File: src/rtl/instr_fetch_unit.sv
// Instruction fetch unit: issues word-aligned fetches under a credit limit,
// buffers in-order responses with their PCs, and flushes on redirect.
module instr_fetch_unit #(
  parameter logic [31:0] RESET_PC = 32'h0000_0000,
  parameter int          DEPTH    = 4
) (
  input  logic        clk,
  input  logic        rst_n,
  input  logic        redirect_valid,
  input  logic [31:0] redirect_pc,
  output logic        imem_req_valid,
  input  logic        imem_req_ready,
  output logic [31:0] imem_req_addr,
  input  logic        imem_rsp_valid,
  input  logic [31:0] imem_rsp_data,
  output logic        inst_valid,
  input  logic        inst_ready,
  output logic [31:0] inst_data,
  output logic [31:0] inst_pc
);

  localparam int PW = $clog2(DEPTH);
  localparam int CW = PW + 1;
  localparam logic [CW:0] DEPTH_W = (CW + 1)'(DEPTH);

  logic [31:0]   fetch_pc_q, fetch_pc_d;
  logic [31:0]   rsp_pc_q, rsp_pc_d;
  logic [CW-1:0] outstanding_q, outstanding_d;
  logic [CW-1:0] drop_q, drop_d;
  logic [CW-1:0] count_q, count_d;
  logic [PW-1:0] wr_ptr_q, wr_ptr_d;
  logic [PW-1:0] rd_ptr_q, rd_ptr_d;
  logic [31:0]   fifo_pc_q [DEPTH];
  logic [31:0]   fifo_pc_d [DEPTH];
  logic [31:0]   fifo_data_q [DEPTH];
  logic [31:0]   fifo_data_d [DEPTH];

  logic          req_fire;
  logic          rsp_accept;
  logic          rsp_drop;
  logic          push;
  logic          pop;
  logic [CW:0]   credit_used;
  logic [CW-1:0] out_after_rsp;
  logic [CW:0]   drop_sum;
  logic [31:0]   redirect_aligned;

  // Buffered entries count against the same credit as in-flight requests,
  // which is what keeps the FIFO from ever overflowing.
  assign credit_used      = {1'b0, outstanding_q} + {1'b0, count_q};
  assign imem_req_valid   = rst_n && !redirect_valid && (credit_used < DEPTH_W);
  assign imem_req_addr    = fetch_pc_q;
  assign req_fire         = imem_req_valid && imem_req_ready;

  assign rsp_accept       = imem_rsp_valid && (outstanding_q != '0);
  assign rsp_drop         = rsp_accept && (drop_q != '0);
  assign push             = rsp_accept && !rsp_drop && !redirect_valid;

  assign inst_valid       = (count_q != '0) && !redirect_valid;
  assign inst_data        = fifo_data_q[rd_ptr_q];
  assign inst_pc          = fifo_pc_q[rd_ptr_q];
  assign pop              = inst_valid && inst_ready;

  assign redirect_aligned = redirect_pc & 32'hFFFF_FFFC;
  assign out_after_rsp    = outstanding_q - CW'(rsp_accept);
  assign drop_sum         = {1'b0, out_after_rsp} + {1'b0, drop_q};

  always_comb begin
    fetch_pc_d    = fetch_pc_q;
    rsp_pc_d      = rsp_pc_q;
    outstanding_d = outstanding_q + CW'(req_fire) - CW'(rsp_accept);
    drop_d        = drop_q;
    count_d       = count_q;
    wr_ptr_d      = wr_ptr_q;
    rd_ptr_d      = rd_ptr_q;
    fifo_pc_d     = fifo_pc_q;
    fifo_data_d   = fifo_data_q;

    if (redirect_valid) begin
      fetch_pc_d = redirect_aligned;
      rsp_pc_d   = redirect_aligned;
      count_d    = '0;
      wr_ptr_d   = '0;
      rd_ptr_d   = '0;
      // Every response still in flight after this cycle belongs to the old path.
      drop_d     = (drop_sum > {1'b0, out_after_rsp}) ? out_after_rsp : drop_sum[CW-1:0];
    end else begin
      if (req_fire) begin
        fetch_pc_d = fetch_pc_q + 32'd4;
      end
      if (rsp_drop) begin
        drop_d = drop_q - CW'(1);
      end
      if (push) begin
        fifo_pc_d[wr_ptr_q]   = rsp_pc_q;
        fifo_data_d[wr_ptr_q] = imem_rsp_data;
        wr_ptr_d              = wr_ptr_q + PW'(1);
        rsp_pc_d              = rsp_pc_q + 32'd4;
      end
      if (pop) begin
        rd_ptr_d = rd_ptr_q + PW'(1);
      end
      count_d = count_q + CW'(push) - CW'(pop);
    end
  end

  always_ff @(posedge clk or negedge rst_n) begin
    if (!rst_n) begin
      fetch_pc_q    <= RESET_PC;
      rsp_pc_q      <= RESET_PC;
      outstanding_q <= '0;
      drop_q        <= '0;
      count_q       <= '0;
      wr_ptr_q      <= '0;
      rd_ptr_q      <= '0;
      for (int i = 0; i < DEPTH; i++) begin
        fifo_pc_q[i]   <= '0;
        fifo_data_q[i] <= '0;
      end
    end else begin
      fetch_pc_q    <= fetch_pc_d;
      rsp_pc_q      <= rsp_pc_d;
      outstanding_q <= outstanding_d;
      drop_q        <= drop_d;
      count_q       <= count_d;
      wr_ptr_q      <= wr_ptr_d;
      rd_ptr_q      <= rd_ptr_d;
      fifo_pc_q     <= fifo_pc_d;
      fifo_data_q   <= fifo_data_d;
    end
  end

endmodule

File: config.mk
export PLATFORM = asap7
export DESIGN_NAME = instr_fetch_unit
export DESIGN_NICKNAME = d
export VERILOG_FILES = /design/src/rtl/instr_fetch_unit.sv
export SDC_FILE = /design/constraint.sdc
export NUM_CORES = 1
export LEC_CHECK = 0
export BUFFER_PORTS_ARGS = -buffer_cell BUFx2_ASAP7_75t_R
export CORE_MARGIN = 1
export CORE_UTILIZATION = 45
export CORNER = BC
export CTS_CLUSTER_SIZE = 24
export DETAILED_ROUTE_END_ITERATION = 6
export PLACE_DENSITY = 0.72
export SYNTH_ARGS = -nofsm -noshare
export SYNTH_HDL_FRONTEND = slang
export SYNTH_SLANG_ARGS = --single-unit
File: constraint.sdc
# times in ps, capacitances in fF
create_clock -name clk -period 330 [get_ports clk]
set_input_delay 33 -clock clk [delete_from_list [all_inputs] [get_ports clk]]
set_output_delay 33 -clock clk [all_outputs]
set_load 3 [all_outputs]
# Word-level counts from Yosys, hierarchy flattened
# Index checks and enable logic that the tools add are counted.
[word_totals] output_inout_bits=98 inputBits=70 ramBits=0 romBits=0 n_memories=0 latch_bits=0 elab_cells=77 regBits=333
[classes] magnitude_cmp=5 n_eq_ne=0 mux=22 div=0 bitwise=3 mul=0 reduce_logical=20 n_addsub=12 shift=0
[ops] op="$mux 32" n=9
[ops] op="$bwmux 128" n=2
[ops] op="$bmux 32 s2" n=2
[ops] op="$add 32x3->32 const B" n=2
[ops] op="$demux 32 s2" n=1
[ops] op="$mux 3" n=4
[ops] op="$logic_and 1x1->1" n=10
[ops] op="$reduce_bool 3->1" n=3
[ops] op="$sub 3x1->3" n=3
[ops] op="$add 3x3->4" n=2
[ops] op="$mux 2" n=4
[ops] op="$reduce_bool 2->1" n=4
[ops] op="$add 3x1->3" n=2
[ops] op="$ge 3x3->1 const B" n=2
[ops] op="$not 2->3" n=2
[ops] op="$add 2x1->2 const B" n=2
[ops] op="$gt 4x3->1" n=1
[ops] op="$lt 4x3->1 const B" n=1
[ops] op="$lt 3x1->1 const B" n=1
[ops] op="$sub 3x1->3 const B" n=1
[ops] op="$logic_not 1->1" n=2
[ops] op="$reduce_and 2->1" n=1
[ops] op="$not 1->1" n=1

# Logic depth before layout (Yosys ltp)
# Gate-level depths: netlist (run 1).
[depth] word_depth=9 ltp_mapped=9 mapped_depth_nobuf=8

# Worst setup path before layout (run 1)
# Ideal clock, no wire load.
[synth_path] path_type="register to register" from="register outstanding_q[1]" to="register count_q[2]" n_path_buf=0 period_less_slack_ps=274.1 path_stages_with_launch=9 arrival_ps=259.5 setup_slack_ps=55.9 required_time_ps=315.4 setup_time_ps=14.6 path_cell_list="DFFASRHQNx1 NAND3x1 AND3x1 XNOR2x2 OR3x1 FAx1 XNOR2x2 XNOR2x2 AND2x2"
[synth_via] elab_chain_cells=9
[synth_rtl] item="start: declaration" line="28" rtl="logic [CW-1:0] outstanding_q, outstanding_d;"
[synth_rtl] item="start signal: assignment" line="123" rtl="outstanding_q <= outstanding_d;"
[synth_rtl] item="$reduce_bool 3->1 *" line="55" rtl="assign rsp_accept = imem_rsp_valid && (outstanding_q != '0);"
[synth_rtl] item="$logic_and 1x1->1 *" line="55"
[synth_rtl] item="$logic_and 1x1->1" line="56" rtl="assign rsp_drop = rsp_accept && (drop_q != '0);"
[synth_rtl] item="$logic_not 1->1" line="57" rtl="assign push = rsp_accept && !rsp_drop && !redirect_valid;"
[synth_rtl] item="$logic_and 1x1->1 * (2 in series)" line="57"
[synth_rtl] item="$add 3x1->3 *" line="103" rtl="count_d = count_q + CW'(push) - CW'(pop);"
[synth_rtl] item="$sub 3x1->3 *" line="103"
[synth_rtl] item="$mux 3 *" line="79" rtl="if (redirect_valid) begin"
[synth_rtl] item="via count_d[2]" line="30" rtl="logic [CW-1:0] count_q, count_d;"
[synth_rtl] item="end signal: assignment" line="125" rtl="count_q <= count_d;"
[synth_rtl] item="end: declaration" line="30"
# The timed path passes the listed nets; every way through them passes the cells marked *.
# A chain may end at the register's enable or synchronous reset.

# Worst setup path in the final report (run 1)
[layout_path] from="register rd_ptr_q[0]" to="output inst_data[23]"
[layout_via] elab_chain_cells=4
[layout_rtl] item="start: declaration" line="32" rtl="logic [PW-1:0] rd_ptr_q, rd_ptr_d;"
[layout_rtl] item="start signal: assignment" line="127" rtl="rd_ptr_q <= rd_ptr_d;"
[layout_rtl] item="$not 2->3 (not written as such)" line="60" rtl="assign inst_data = fifo_data_q[rd_ptr_q];"
[layout_rtl] item="$bmux 32 s2" line="60"
[layout_rtl] item="$mux 32 (not written as such) (2 in series)" line="60"
[layout_rtl] item="end: declaration" line="18" rtl="output logic [31:0] inst_data,"
# Every way passes these cells. The select of a mux whose other input is x is not followed.

==> results of run 1 <==
cell usage in the layout, fill, tap and decap left out, types with 14 or more instances in the layout:
| cell type | instances |
|---|---|
| OR3x1_ASAP7_75t_R | 36 |
| OR4x1_ASAP7_75t_R | 30 |
| DFFASRHQNx1_ASAP7_75t_R | 321 |
| OA21x2_ASAP7_75t_R | 42 |
| AO21x1_ASAP7_75t_R | 267 |
| BUFx3_ASAP7_75t_R | 33 |
| AOI21x1_ASAP7_75t_R | 85 |
| AO221x1_ASAP7_75t_R | 14 |
| TIEHIx1_ASAP7_75t_R | 321 |
| AND3x1_ASAP7_75t_R | 101 |
| INVx1_ASAP7_75t_R | 149 |
| BUFx6f_ASAP7_75t_R | 17 |
| NAND2x1_ASAP7_75t_R | 120 |
| AND2x2_ASAP7_75t_R | 82 |
| OR2x2_ASAP7_75t_R | 43 |
| XNOR2x2_ASAP7_75t_R | 18 |
| OA211x2_ASAP7_75t_R | 64 |
| BUFx2_ASAP7_75t_R | 324 |
| OAI21x1_ASAP7_75t_R | 48 |
| NOR2x1_ASAP7_75t_R | 115 |
| BUFx16f_ASAP7_75t_R | 16 |
through the flow:
stage	hold slack, ps	util
finish	-0.914	0.536
global route	0.142	0.536
CTS	0.0625	0.535
detailed placement	34.7	0.500
global placement	35.0	0.500
floorplan	16.1	-
tightest hold or removal path, delay by kind of cell:
| family | cells | cell delay, ps |
|---|---|---|
| AO/OA/AOI/OAI | 1 | 13 |
| buffers and inverters | 2 | 24 |
| AND/OR/NAND/NOR | 1 | 14 |
worst paths after layout:
path / slack [ps] / to / cells past startpoint / startpoint
worst min-delay path: -0.9 / fifo_data_q[7] / 4 / imem_rsp_data[7]
worst min register to register: 39 / fifo_pc_q[66] / 1 / fifo_pc_q[66]
min in group asynchronous: 9 / fifo_data_q[53] / 4 / rst_n
max in group asynchronous: 152 / rsp_pc_q[29] / 5 / rst_n
worst max-delay path: 20 / inst_data[23] / 5 / rd_ptr_q[0]
worst max register to register: 43 / rsp_pc_q[21] / 5 / rsp_pc_q[5]
sequential cells by signal, indices dropped and copies added, names as in the netlist:
register       count
wr_ptr_q           2
drop_q             3
rd_ptr_q           2
fifo_data_q      128
outstanding_q      3
fifo_pc_q        120
imem_req_addr     30
count_q            3
rsp_pc_q          30
timing repair:
item	4_1_cts	5_1_grt
setup buffers	0	0
gates resized for setup	0	0
hold buffers	156	6
endpoints found under the hold margin	231	6
cell families after synthesis:
| family | count (synthesis) |
|---|---|
| other cells | 2 |
| buf+inv | 303 |
| fa+ha+maj | 5 |
| compound gates | 545 |
| simple gates | 560 |
| flops | 321 |
| xor+xnor | 31 |
layer usage:
layer  wire, um  track usage  part of all wire  vias up
M1            -            -                 -     6748
M2         2110        0.256              0.37    10500
M3         2870        0.213              0.50     1309
M4          702       0.0214              0.12       98
M5           80       0.0118             0.014        0
M6            0            0                 0        0
M7            0            0                 0        -
area by class of cell:
class / count / area share
Clock inverter: 3 / 0.00123
Sequential cell: 321 / 0.410
Inverter: 149 / 0.0219
Tie cell: 325 / 0.0479
Multi-Input combinational cell: 1141 / 0.378
Timing Repair Buffer: 373 / 0.0986
Tap cell: 174 / 0.0171
Clock buffer: 29 / 0.0252
report_power, final:
part | internal (mW) | total [mW] | leakage (nW) | switching [mW]
sequential | 1.92 | 2.27 | 37.9 | 0.353
combinational | 1.17 | 2.45 | 114 | 1.28
clock | 0.642 | 1.17 | 7.67 | 0.530
total | 3.73 | 5.89 | 160 | 2.17
==> impl_metrics.prom, run 1 <==
# TYPE chip_impl_metric gauge
chip_impl_info{name="run_status",value="finished, violations left"} 1
chip_impl_info{name="failed_checks",value="negative hold slack, max-slew violations"} 1
chip_impl_metric{name="placed_cells_incl_taps",unit=""} 2321
chip_impl_metric{name="peakVddDrop",unit="uV"} 5470
chip_impl_info{name="synth_top_cells_by_area",value="DFFASRHQNx1_ASAP7_75t_R (48%), AO21x1_ASAP7_75t_R (9.3%), NAND2x1_ASAP7_75t_R (4.2%)"} 1
chip_impl_metric{name="synth-warning-count",unit=""} 1
chip_impl_info{name="slowest_library_cell_on_the_worst_path",value="DFFASRHQNx1_ASAP7_75t_R"} 1
chip_impl_metric{name="cts_num_sinks",unit=""} 321
chip_impl_metric{name="period_needed",unit="ps"} 310
chip_impl_metric{name="final.fill_count",unit=""} 2714
chip_impl_metric{name="drtPass1Iterations",unit=""} 4
chip_impl_metric{name="drt_first_iter_violations",unit=""} 468
chip_impl_metric{name="holdWs",unit="ps"} -0.914
chip_impl_metric{name="core_area",unit="um2"} 554
chip_impl_metric{name="tritoncts.num_buffers",unit=""} 19
chip_impl_metric{name="yosysTopAreaCellShare",unit=""} 0.483
chip_impl_metric{name="die_w",unit="um"} 25.7
chip_impl_metric{name="ios",unit=""} 168
chip_impl_metric{name="ys_seq_area_frac",unit=""} 0.483
chip_impl_metric{name="synth-compound-area-share",unit=""} 0.223
chip_impl_metric{name="rows",unit=""} 87
chip_impl_info{name="worst_setup_path_end_kind",value="output port"} 1
chip_impl_metric{name="grt_pass1_wl",unit="um"} 9070
chip_impl_metric{name="aggregate_negative_setup_slack",unit="ps"} 0
chip_impl_metric{name="syn_area",unit="um2"} 252
chip_impl_metric{name="placement.io_buffers",unit=""} 161
chip_impl_metric{name="place_worst_setup_slack",unit="ps"} 53.2
chip_impl_metric{name="diodes",unit=""} 0
chip_impl_metric{name="post-route-cell-area",unit="um2"} 297
chip_impl_metric{name="dpl.hpwl",unit="um"} 3700
chip_impl_metric{name="regArea",unit="um2"} 122
chip_impl_metric{name="timing.critical_path.arrival",unit="ps"} 277
chip_impl_metric{name="placed_area",unit="um2"} 277
chip_impl_info{name="setup.worst_path.start_class",value="flop"} 1
chip_impl_metric{name="synth_async_sr_flop_share",unit=""} 1.00
chip_impl_metric{name="ys_types",unit=""} 37
chip_impl_metric{name="cts.clk_slew.worst_paths",unit="ps"} 21
chip_impl_metric{name="finalClockSkew",unit="ps"} 7.45
chip_impl_metric{name="critical_path_peak_fanout",unit=""} 42
chip_impl_metric{name="grt_util_all_layers",unit=""} 0.103
chip_impl_metric{name="clockBufferDepth",unit=""} 3
chip_impl_metric{name="grt_pass1_vias",unit=""} 17000
chip_impl_metric{name="yosys.area_share.simple",unit=""} 0.199
chip_impl_metric{name="clk_latency",unit="ps"} 68
chip_impl_metric{name="gpl.final_weighted_congestion",unit=""} 0.570
chip_impl_info{name="grt_setup_unrepaired",value="no"} 1
chip_impl_metric{name="max_slew.worst_pin.slew",unit="ps"} 338
chip_impl_info{name="hp-class",value="in2reg"} 1
chip_impl_metric{name="routed-via-count",unit=""} 18700
chip_impl_metric{name="power.total",unit="mW"} 5.89
chip_impl_metric{name="drtAntennaViolNets",unit=""} 0
chip_impl_info{name="synth_common_cells",value="DFFASRHQNx1_ASAP7_75t_R (321), AO21x1_ASAP7_75t_R (267), INVx1_ASAP7_75t_R (149)"} 1
chip_impl_metric{name="worst-path-buf-inv",unit=""} 2
chip_impl_metric{name="crit_path_max_incr_delay",unit="ps"} 67
chip_impl_metric{name="synth_seq_cells",unit=""} 321
chip_impl_info{name="critical_path.cell_chain",value="BUFx3, NAND2x1, OA211x2, AO21x1, BUFx2"} 1
chip_impl_metric{name="pwr_density_cell",unit="nW/um2"} 19800
chip_impl_metric{name="final-setup-viol-count",unit=""} 0
chip_impl_metric{name="yosys.area_share.adder",unit=""} 0.00318
chip_impl_info{name="cell_with_the_most_instances_after_synthesis",value="DFFASRHQNx1_ASAP7_75t_R"} 1
chip_impl_metric{name="synthesis.area_per_instance",unit="um2"} 0.143
chip_impl_metric{name="drv_slew",unit=""} 76
chip_impl_metric{name="vias_per_cell",unit=""} 7.42
chip_impl_metric{name="area_of_the_multi_input_gates",unit="um2"} 112
chip_impl_info{name="cts_root_buf",value="BUFx8_ASAP7_75t_R"} 1
chip_impl_metric{name="final_layout_size_suffix_gt1_frac",unit=""} 0.288
chip_impl_metric{name="drt-wirelength-per-cell",unit="um"} 2.29
chip_impl_metric{name="postSynthCellCount",unit=""} 1767
chip_impl_metric{name="max-cap-violations",unit=""} 0
chip_impl_metric{name="initial_core_util",unit=""} 0.455
chip_impl_metric{name="finish.net_count",unit=""} 2402
chip_impl_metric{name="die_h",unit="um"} 25.7
chip_impl_metric{name="stdcell_count",unit=""} 2515
chip_impl_metric{name="sum_of_overflow_across_all_layers_after_global_routing",unit=""} 0
chip_impl_metric{name="synthXorXnorAreaFrac",unit=""} 0.0198
chip_impl_info{name="ys_dominant_reg_cell",value="DFFASRHQNx1_ASAP7_75t_R"} 1
chip_impl_metric{name="maxSlewHeadroom",unit=""} -0.0563
chip_impl_metric{name="worstPathRequired",unit="ps"} 297
chip_impl_metric{name="cts-htree-levels",unit=""} 1
chip_impl_info{name="synth_comb_area_leader",value="compound AO/OA/AOI/OAI gates"} 1
chip_impl_info{name="worstSetupPathType",value="reg2out"} 1
chip_impl_info{name="dominant_cell_type_by_area_after_synthesis",value="DFFASRHQNx1_ASAP7_75t_R"} 1
chip_impl_metric{name="power.leakage",unit="nW"} 160
chip_impl_metric{name="drc",unit=""} 0
chip_impl_metric{name="clock.fmax",unit="MHz"} 3220
chip_impl_metric{name="design.die.area",unit="um2"} 659
chip_impl_info{name="path_delay_family",value="flip-flops"} 1
chip_impl_metric{name="timing.final.ws_setup",unit="ps"} 19.5
chip_impl_metric{name="area_growth",unit="%"} 17.8
chip_impl_metric{name="min_period_over_period",unit=""} 0.941
chip_impl_metric{name="final_hold_viol_count",unit=""} 1
chip_impl_metric{name="grt_max_degree",unit=""} 123
chip_impl_metric{name="detail_route.wirelength",unit="um"} 5770
chip_impl_info{name="tritoncts",value="done"} 1
(Power assumes the default switching activity.)
==> run 2: changes to the inputs <==
--- a/config.mk
+++ b/config.mk
@@ -7,11 +7,11 @@
 export LEC_CHECK = 0
 export BUFFER_PORTS_ARGS = -buffer_cell BUFx2_ASAP7_75t_R
 export CORE_MARGIN = 1
-export CORE_UTILIZATION = 45
+export CORE_UTILIZATION = 55
 export CORNER = BC
 export CTS_CLUSTER_SIZE = 24
 export DETAILED_ROUTE_END_ITERATION = 6
-export PLACE_DENSITY = 0.72
+export PLACE_DENSITY = 0.83
 export SYNTH_ARGS = -nofsm -noshare
 export SYNTH_HDL_FRONTEND = slang
 export SYNTH_SLANG_ARGS = --single-unit
==> run 2 against run 1 <==
  * The flow now finishes without violations
  * Cell area decreased by 1.1%
  * Sequential power about the same
  * Register-to-register slack got worse by 17 ps
  * Die area decreased by 17%
  * Wire length decreased by 5.1%
  * Count of clock-buffer cells in the layout decreased by 2
==> impl_metrics.prom, run 2 (synthesized netlist as in run 1, its figures left out) <==
# TYPE chip_impl_metric gauge
chip_impl_metric{name="diodes",unit=""} 0
chip_impl_metric{name="final_hold_viol_count",unit=""} 0
chip_impl_metric{name="cells_on_worst_hold_path",unit=""} 4
chip_impl_metric{name="drc",unit=""} 0
chip_impl_metric{name="maxSlewHeadroom",unit=""} 0.00585
chip_impl_info{name="run_status",value="complete, no violations"} 1
chip_impl_metric{name="area_growth",unit="%"} 16.6
chip_impl_metric{name="crit_path_max_incr_delay",unit="ps"} 64
chip_impl_metric{name="gpl.final_weighted_congestion",unit=""} 0.552
chip_impl_metric{name="critical_path_peak_fanout",unit=""} 62
chip_impl_metric{name="drtAntennaViolNets",unit=""} 0
chip_impl_metric{name="vias_per_cell",unit=""} 7.46
chip_impl_metric{name="die_w",unit="um"} 23.4
chip_impl_metric{name="placement.io_buffers",unit=""} 161
chip_impl_metric{name="routed-via-count",unit=""} 18500
chip_impl_metric{name="largest_reg_flops",unit=""} 128
chip_impl_metric{name="core_area",unit="um2"} 449
chip_impl_metric{name="dpl.hpwl",unit="um"} 3550
chip_impl_metric{name="clock.fmax",unit="MHz"} 3060
chip_impl_info{name="worstSetupPathType",value="reg2out"} 1
chip_impl_info{name="layout_top_registers",value="fifo_data_q (128), fifo_pc_q (120)"} 1
chip_impl_metric{name="ff2ff_setup_slack",unit="ps"} 26
chip_impl_metric{name="design.die.area",unit="um2"} 548
chip_impl_metric{name="grt_pass1_vias",unit=""} 16900
chip_impl_metric{name="sum_of_overflow_across_all_layers_after_global_routing",unit=""} 0
chip_impl_info{name="worst_r2r_endpoint",value="fifo_data_q[17]"} 1
chip_impl_metric{name="grt_max_degree",unit=""} 119
chip_impl_metric{name="cts-htree-levels",unit=""} 1
chip_impl_info{name="worst_setup_path_end_kind",value="output port"} 1
chip_impl_metric{name="final_layout_size_suffix_gt1_frac",unit=""} 0.281
chip_impl_metric{name="drt-wirelength-per-cell",unit="um"} 2.21
chip_impl_metric{name="grt_util_all_layers",unit=""} 0.118
chip_impl_metric{name="placed_area",unit="um2"} 276
chip_impl_metric{name="power.total",unit="mW"} 5.78
chip_impl_metric{name="tritoncts.num_buffers",unit=""} 18
chip_impl_metric{name="clockBufferDepth",unit=""} 3
chip_impl_info{name="timing.hold.worst.start",value="imem_rsp_data[8]"} 1
chip_impl_info{name="r2r-start",value="outstanding_q[1]"} 1
chip_impl_metric{name="place_worst_setup_slack",unit="ps"} 43.0
chip_impl_metric{name="power.leakage",unit="nW"} 157
chip_impl_metric{name="die_h",unit="um"} 23.4
chip_impl_metric{name="pwr_density_cell",unit="nW/um2"} 19700
chip_impl_metric{name="ios",unit=""} 168
chip_impl_metric{name="clk_latency",unit="ps"} 68
chip_impl_metric{name="post_cts.resized_instances",unit=""} 0
chip_impl_metric{name="initial_core_util",unit=""} 0.561
chip_impl_info{name="min_delay_worst_endpoint",value="fifo_data_q[104]"} 1
chip_impl_metric{name="final.fill_count",unit=""} 2104
chip_impl_metric{name="timing.final.ws_setup",unit="ps"} 3.14
chip_impl_info{name="path_delay_family",value="flip-flops"} 1
chip_impl_info{name="setup.worst_path.start_class",value="flop"} 1
chip_impl_info{name="most-common-layout-cells",value="DFFASRHQNx1_ASAP7_75t_R (321), TIEHIx1_ASAP7_75t_R (321), BUFx2_ASAP7_75t_R (313)"} 1
chip_impl_metric{name="cts.clk_slew.worst_paths",unit="ps"} 18
chip_impl_metric{name="min_period_over_period",unit=""} 0.990
chip_impl_info{name="cts_root_buf",value="BUFx8_ASAP7_75t_R"} 1
chip_impl_info{name="grt_setup_unrepaired",value="no"} 1
chip_impl_metric{name="peakVddDrop",unit="uV"} 13100
chip_impl_metric{name="detail_route.wirelength",unit="um"} 5480
chip_impl_metric{name="max_slew.worst_pin.slew",unit="ps"} 318
chip_impl_info{name="tritoncts",value="done"} 1
chip_impl_info{name="largest_register",value="fifo_data_q"} 1
chip_impl_metric{name="timing.critical_path.arrival",unit="ps"} 294
chip_impl_info{name="slowest_library_cell_on_the_worst_path",value="DFFASRHQNx1_ASAP7_75t_R"} 1
chip_impl_metric{name="max-cap-violations",unit=""} 0
chip_impl_metric{name="grt_pass1_wl",unit="um"} 8760
chip_impl_metric{name="finalClockSkew",unit="ps"} 8.38
chip_impl_metric{name="period_needed",unit="ps"} 327
chip_impl_metric{name="rows",unit=""} 78
chip_impl_metric{name="worst-path-buf-inv",unit=""} 2
chip_impl_metric{name="finish.net_count",unit=""} 2382
chip_impl_metric{name="worstPathRequired",unit="ps"} 297
chip_impl_metric{name="cts_num_sinks",unit=""} 321
chip_impl_metric{name="drtPass1Iterations",unit=""} 4
chip_impl_metric{name="drt_first_iter_violations",unit=""} 569
chip_impl_metric{name="post-route-cell-area",unit="um2"} 294
chip_impl_info{name="hp-class",value="in2reg"} 1
chip_impl_metric{name="finish.utilization",unit=""} 0.654
chip_impl_metric{name="drv_slew",unit=""} 0
chip_impl_metric{name="aggregate_negative_setup_slack",unit="ps"} 0
chip_impl_info{name="critical_path.cell_chain",value="BUFx6f, NAND2x1, OA211x2, AO21x1, BUFx2"} 1
chip_impl_metric{name="r2r.worst_path.cells",unit=""} 6
chip_impl_metric{name="final-setup-viol-count",unit=""} 0
[run 2: cell count changes in the layout (fill, tap and decap cells not counted)]
cell                      delta
BUFx24_ASAP7_75t_R           -1
BUFx8_ASAP7_75t_R            +1
BUFx12_ASAP7_75t_R           -5
BUFx6f_ASAP7_75t_R           -3
INVx3_ASAP7_75t_R            -1
INVx4_ASAP7_75t_R            +1
INVx11_ASAP7_75t_R           -1
CKINVDCx5p33_ASAP7_75t_R     +1
BUFx3_ASAP7_75t_R            -2
BUFx2_ASAP7_75t_R           -11
[run 2: worst register-to-register path, delay by kind of cell (launching register included)]
family,cells,stage delay (ps)
and+or+nand+nor,4,187
DFF,1,65
buffers and inverters,1,21
AOI/OAI and AO/OA,1,12
[run 2: what timing repair did]
item	in CTS	in global routing
hold endpoints to repair	231	4
hold buffers	145	4
setup buffers	0	0
[run 2: final cells by class]
cell class                      count  area [um2]  area share
Clock inverter                      3       0.510     0.00174
Timing Repair Buffer              354        27.3      0.0928
Tie cell                          325        14.2      0.0484
Sequential cell                   321         122       0.414
Clock buffer                       27        6.65      0.0226
Multi-Input combinational cell   1141         112       0.383
Tap cell                          156        4.55      0.0155
Inverter                          149        6.52      0.0222
[run 2: how the worst max path moves through the flow]
stage / from / to / slack [ps] / cells after the start
after floorplan: outstanding_q[1] / count_q[2] / 56 / 8
after CTS: rd_ptr_q[0] / inst_pc[15] / 37 / 5
after global placement: outstanding_q[1] / count_q[2] / 44 / 8
after global routing: rd_ptr_q[0] / inst_data[29] / 2 / 5
final: rd_ptr_q[0] / inst_data[29] / 3 / 5
after detailed placement: outstanding_q[1] / count_q[2] / 43 / 8
[run 2: metal layers]
layer / wire, um / part of all wire / global-route usage
M7: 0 / 0 / 0
M6: 0 / 0 / 0
M5: 87 / 0.016 / 0.0133
M4: 731 / 0.13 / 0.0198
M3: 2830 / 0.52 / 0.254
M2: 1820 / 0.33 / 0.289
[run 2: per-stage QoR]
step / cells / hold WS (ps)
floorplan: 2090 / 16.1
global placement: 2297 / 35.4
detailed placement: 2297 / 35.6
CTS: 2472 / 0.124
global route: 2476 / 0.263
finish: 2476 / 0.889
[run 2: report_power, final]
part           internal (mW)  switching [mW]
combinational           1.16            1.27
clock                  0.560           0.511
sequential              1.91           0.360
==> run 3: changes to the inputs <==
--- a/config.mk
+++ b/config.mk
@@ -11,7 +11,7 @@
 export CORNER = BC
 export CTS_CLUSTER_SIZE = 24
 export DETAILED_ROUTE_END_ITERATION = 6
-export PLACE_DENSITY = 0.83
+export PLACE_DENSITY_LB_ADDON = 0.3
 export SYNTH_ARGS = -nofsm -noshare
 export SYNTH_HDL_FRONTEND = slang
 export SYNTH_SLANG_ARGS = --single-unit
==> run 3 against run 2 <==
  * Critical endpoint is now inst_pc[23]
  * Clock skew shrank 0.15 ps
  * Total power grew 3.1%
  * Register-to-register slack gained 19 ps
  * Hold slack gained 1.2 ps
  * Cell area grew 1.8%
  * Largest cell class unchanged
  * Critical path depth grew 1
  * Flip-flop and latch count is the same
  * Final cell count grew 1.3%
==> impl_metrics.prom, run 3 (synthesized netlist as in run 1, its figures left out) <==
# TYPE chip_impl_metric gauge
chip_impl_metric{name="finish.net_count",unit=""} 2412
chip_impl_metric{name="cts-htree-levels",unit=""} 1
chip_impl_metric{name="grt_pass1_wl",unit="um"} 8890
chip_impl_metric{name="drv_slew",unit=""} 0
chip_impl_metric{name="combinational_power_share",unit=""} 0.427
chip_impl_metric{name="holdWs",unit="ps"} 2.08
chip_impl_info{name="largest_register",value="fifo_data_q"} 1
chip_impl_metric{name="vias_per_cell",unit=""} 7.51
chip_impl_info{name="layout_commonest_cell",value="BUFx2_ASAP7_75t_R"} 1
chip_impl_metric{name="pwr-share-clk",unit=""} 0.191
chip_impl_metric{name="design.die.area",unit="um2"} 548
chip_impl_info{name="layout_top_registers",value="fifo_data_q (128), fifo_pc_q (120)"} 1
chip_impl_metric{name="drt_first_iter_violations",unit=""} 641
chip_impl_metric{name="grt_max_degree",unit=""} 121
chip_impl_metric{name="worstPathRequired",unit="ps"} 297
chip_impl_info{name="grt_setup_unrepaired",value="no"} 1
chip_impl_metric{name="routed-via-count",unit=""} 18800
chip_impl_metric{name="drtAntennaViolNets",unit=""} 0
chip_impl_metric{name="ios",unit=""} 168
chip_impl_metric{name="cts.clk_slew.worst_paths",unit="ps"} 15
chip_impl_metric{name="grt_pass1_vias",unit=""} 17000
chip_impl_metric{name="max_slew.worst_pin.slew",unit="ps"} 241
chip_impl_info{name="most-common-layout-cells",value="BUFx2_ASAP7_75t_R (328), DFFASRHQNx1_ASAP7_75t_R (321), TIEHIx1_ASAP7_75t_R (321)"} 1
chip_impl_metric{name="finalClockSkew",unit="ps"} 8.23
chip_impl_metric{name="area_growth",unit="%"} 18.6
chip_impl_info{name="worst_setup_path_end_kind",value="output port"} 1
chip_impl_info{name="run_status",value="complete, no violations"} 1
chip_impl_info{name="tritoncts",value="done"} 1
chip_impl_metric{name="final_layout_size_suffix_gt1_frac",unit=""} 0.298
chip_impl_metric{name="stdcell_count",unit=""} 2508
chip_impl_info{name="cts_root_buf",value="BUFx8_ASAP7_75t_R"} 1
chip_impl_metric{name="peakVddDrop",unit="uV"} 11600
chip_impl_metric{name="largest_reg_flops",unit=""} 128
chip_impl_metric{name="power.leakage",unit="nW"} 164
chip_impl_metric{name="power.switching_fraction",unit=""} 0.367
chip_impl_metric{name="p_sw",unit="mW"} 2.19
chip_impl_metric{name="clk_latency",unit="ps"} 69
chip_impl_metric{name="sum_of_overflow_across_all_layers_after_global_routing",unit=""} 0
chip_impl_metric{name="die_w",unit="um"} 23.4
chip_impl_metric{name="detail_route.wirelength",unit="um"} 5660
chip_impl_metric{name="final_hold_viol_count",unit=""} 0
chip_impl_metric{name="placement.io_buffers",unit=""} 161
chip_impl_metric{name="dpl.hpwl",unit="um"} 3490
chip_impl_metric{name="core_area",unit="um2"} 449
chip_impl_metric{name="gpl.final_weighted_congestion",unit=""} 0.558
chip_impl_info{name="setup.worst_path.start_class",value="flop"} 1
chip_impl_metric{name="aggregate_negative_setup_slack",unit="ps"} 0
chip_impl_info{name="worstSetupPathType",value="reg2out"} 1
chip_impl_metric{name="min_period_over_period",unit=""} 0.960
chip_impl_info{name="hp-class",value="in2async"} 1
chip_impl_metric{name="critical_path_peak_fanout",unit=""} 59
chip_impl_metric{name="maxSlewHeadroom",unit=""} 0.246
chip_impl_metric{name="intPower",unit="mW"} 3.77
chip_impl_metric{name="final-setup-viol-count",unit=""} 0
chip_impl_metric{name="initial_core_util",unit=""} 0.561
chip_impl_metric{name="placed_cells_incl_taps",unit=""} 2301
chip_impl_metric{name="drtPass1Iterations",unit=""} 4
chip_impl_metric{name="clock.fmax",unit="MHz"} 3160
chip_impl_metric{name="grt_util_all_layers",unit=""} 0.121
chip_impl_metric{name="placed_area",unit="um2"} 276
chip_impl_metric{name="post-route-cell-area",unit="um2"} 299
chip_impl_metric{name="diodes",unit=""} 0
chip_impl_metric{name="drt-wirelength-per-cell",unit="um"} 2.26
chip_impl_metric{name="max-cap-violations",unit=""} 0
chip_impl_metric{name="ff2ff_setup_slack",unit="ps"} 44
chip_impl_metric{name="die_h",unit="um"} 23.4
chip_impl_metric{name="rows",unit=""} 78
chip_impl_metric{name="tritoncts.num_buffers",unit=""} 18
chip_impl_metric{name="drc",unit=""} 0
chip_impl_metric{name="timing.critical_path.arrival",unit="ps"} 284
chip_impl_metric{name="p_seq_frac",unit=""} 0.382
chip_impl_metric{name="clockBufferDepth",unit=""} 3
chip_impl_metric{name="pwr_density_cell",unit="nW/um2"} 19900
chip_impl_metric{name="cts_num_sinks",unit=""} 321
chip_impl_metric{name="period_needed",unit="ps"} 317
==> run 3: per-layer routing <==
layer,global-route usage,vias up,wire length (um)
M1,-,6769,-
M7,0,-,0
M2,0.295,10600,1940
M3,0.253,1402,2920
M6,0,0,0
M4,0.0259,112,710
M5,0.0162,2,97
==> run 3: what timing repair did <==
item | 4_1_cts | 5_1_grt
hold buffers | 160 | 7
gates resized for setup | 0 | 23
hold endpoints to repair | 228 | 8
setup buffers | 0 | 4
setup endpoints to repair | 0 | 28
==> run 3: final cells by class <==
cell class / count / area, um2
Sequential cell: 321 / 122
Clock inverter: 2 / 0.175
Inverter: 149 / 6.52
Tap cell: 156 / 4.55
Clock buffer: 30 / 7.41
Multi-Input combinational cell: 1141 / 113
Timing Repair Buffer: 384 / 31.1
Tie cell: 325 / 14.2
Fill cell: 2173 / 150
==> run 3: worst paths after layout <==
path,startpoint,endpoint,depth (start not counted)
setup / recovery,rd_ptr_q[0],inst_pc[23],6
hold / removal,rst_n,fifo_data_q[49],4
setup reg to reg,rsp_pc_q[5],rsp_pc_q[21],5
hold reg to reg,fifo_pc_q[66],fifo_pc_q[66],1
max in group asynchronous,rst_n,fifo_pc_q[29],5
min in group clk,imem_rsp_data[31],fifo_data_q[127],4
==> run 3: power by group through the flow <==
| stage | Combinational [mW] | Clock (mW) | Sequential (mW) |
|---|---|---|---|
| after floorplan | 1.91 | 0 | 2.24 |
| after global placement | 2.38 | 0 | 2.28 |
| after detailed placement | 2.40 | 0 | 2.29 |
| after CTS | 2.45 | 1.14 | 2.26 |
| after global routing | 2.66 | 1.18 | 2.30 |
| final | 2.54 | 1.14 | 2.28 |
==> run 3: metrics by stage <==
stage | power, mW | util | setup WS, ps
floorplan | 4.15 | - | 55.9
global placement | 4.66 | 0.615 | 45.7
detailed placement | 4.70 | 0.615 | 44.1
CTS | 5.86 | 0.658 | 14.8
global route | 6.14 | 0.666 | 1.41
finish | 5.96 | 0.666 | 13.1
==> run 3: worst max-delay path, cell delays in order (launching register included) <==
cell and delay (ps):
DFFASRHQNx1_ASAP7_75t_R 55, BUFx6f_ASAP7_75t_R 28, BUFx6f_ASAP7_75t_R 31, NAND2x1_ASAP7_75t_R 8, OA211x2_ASAP7_75t_R 26, AO21x1_ASAP7_75t_R 17, BUFx2_ASAP7_75t_R 18
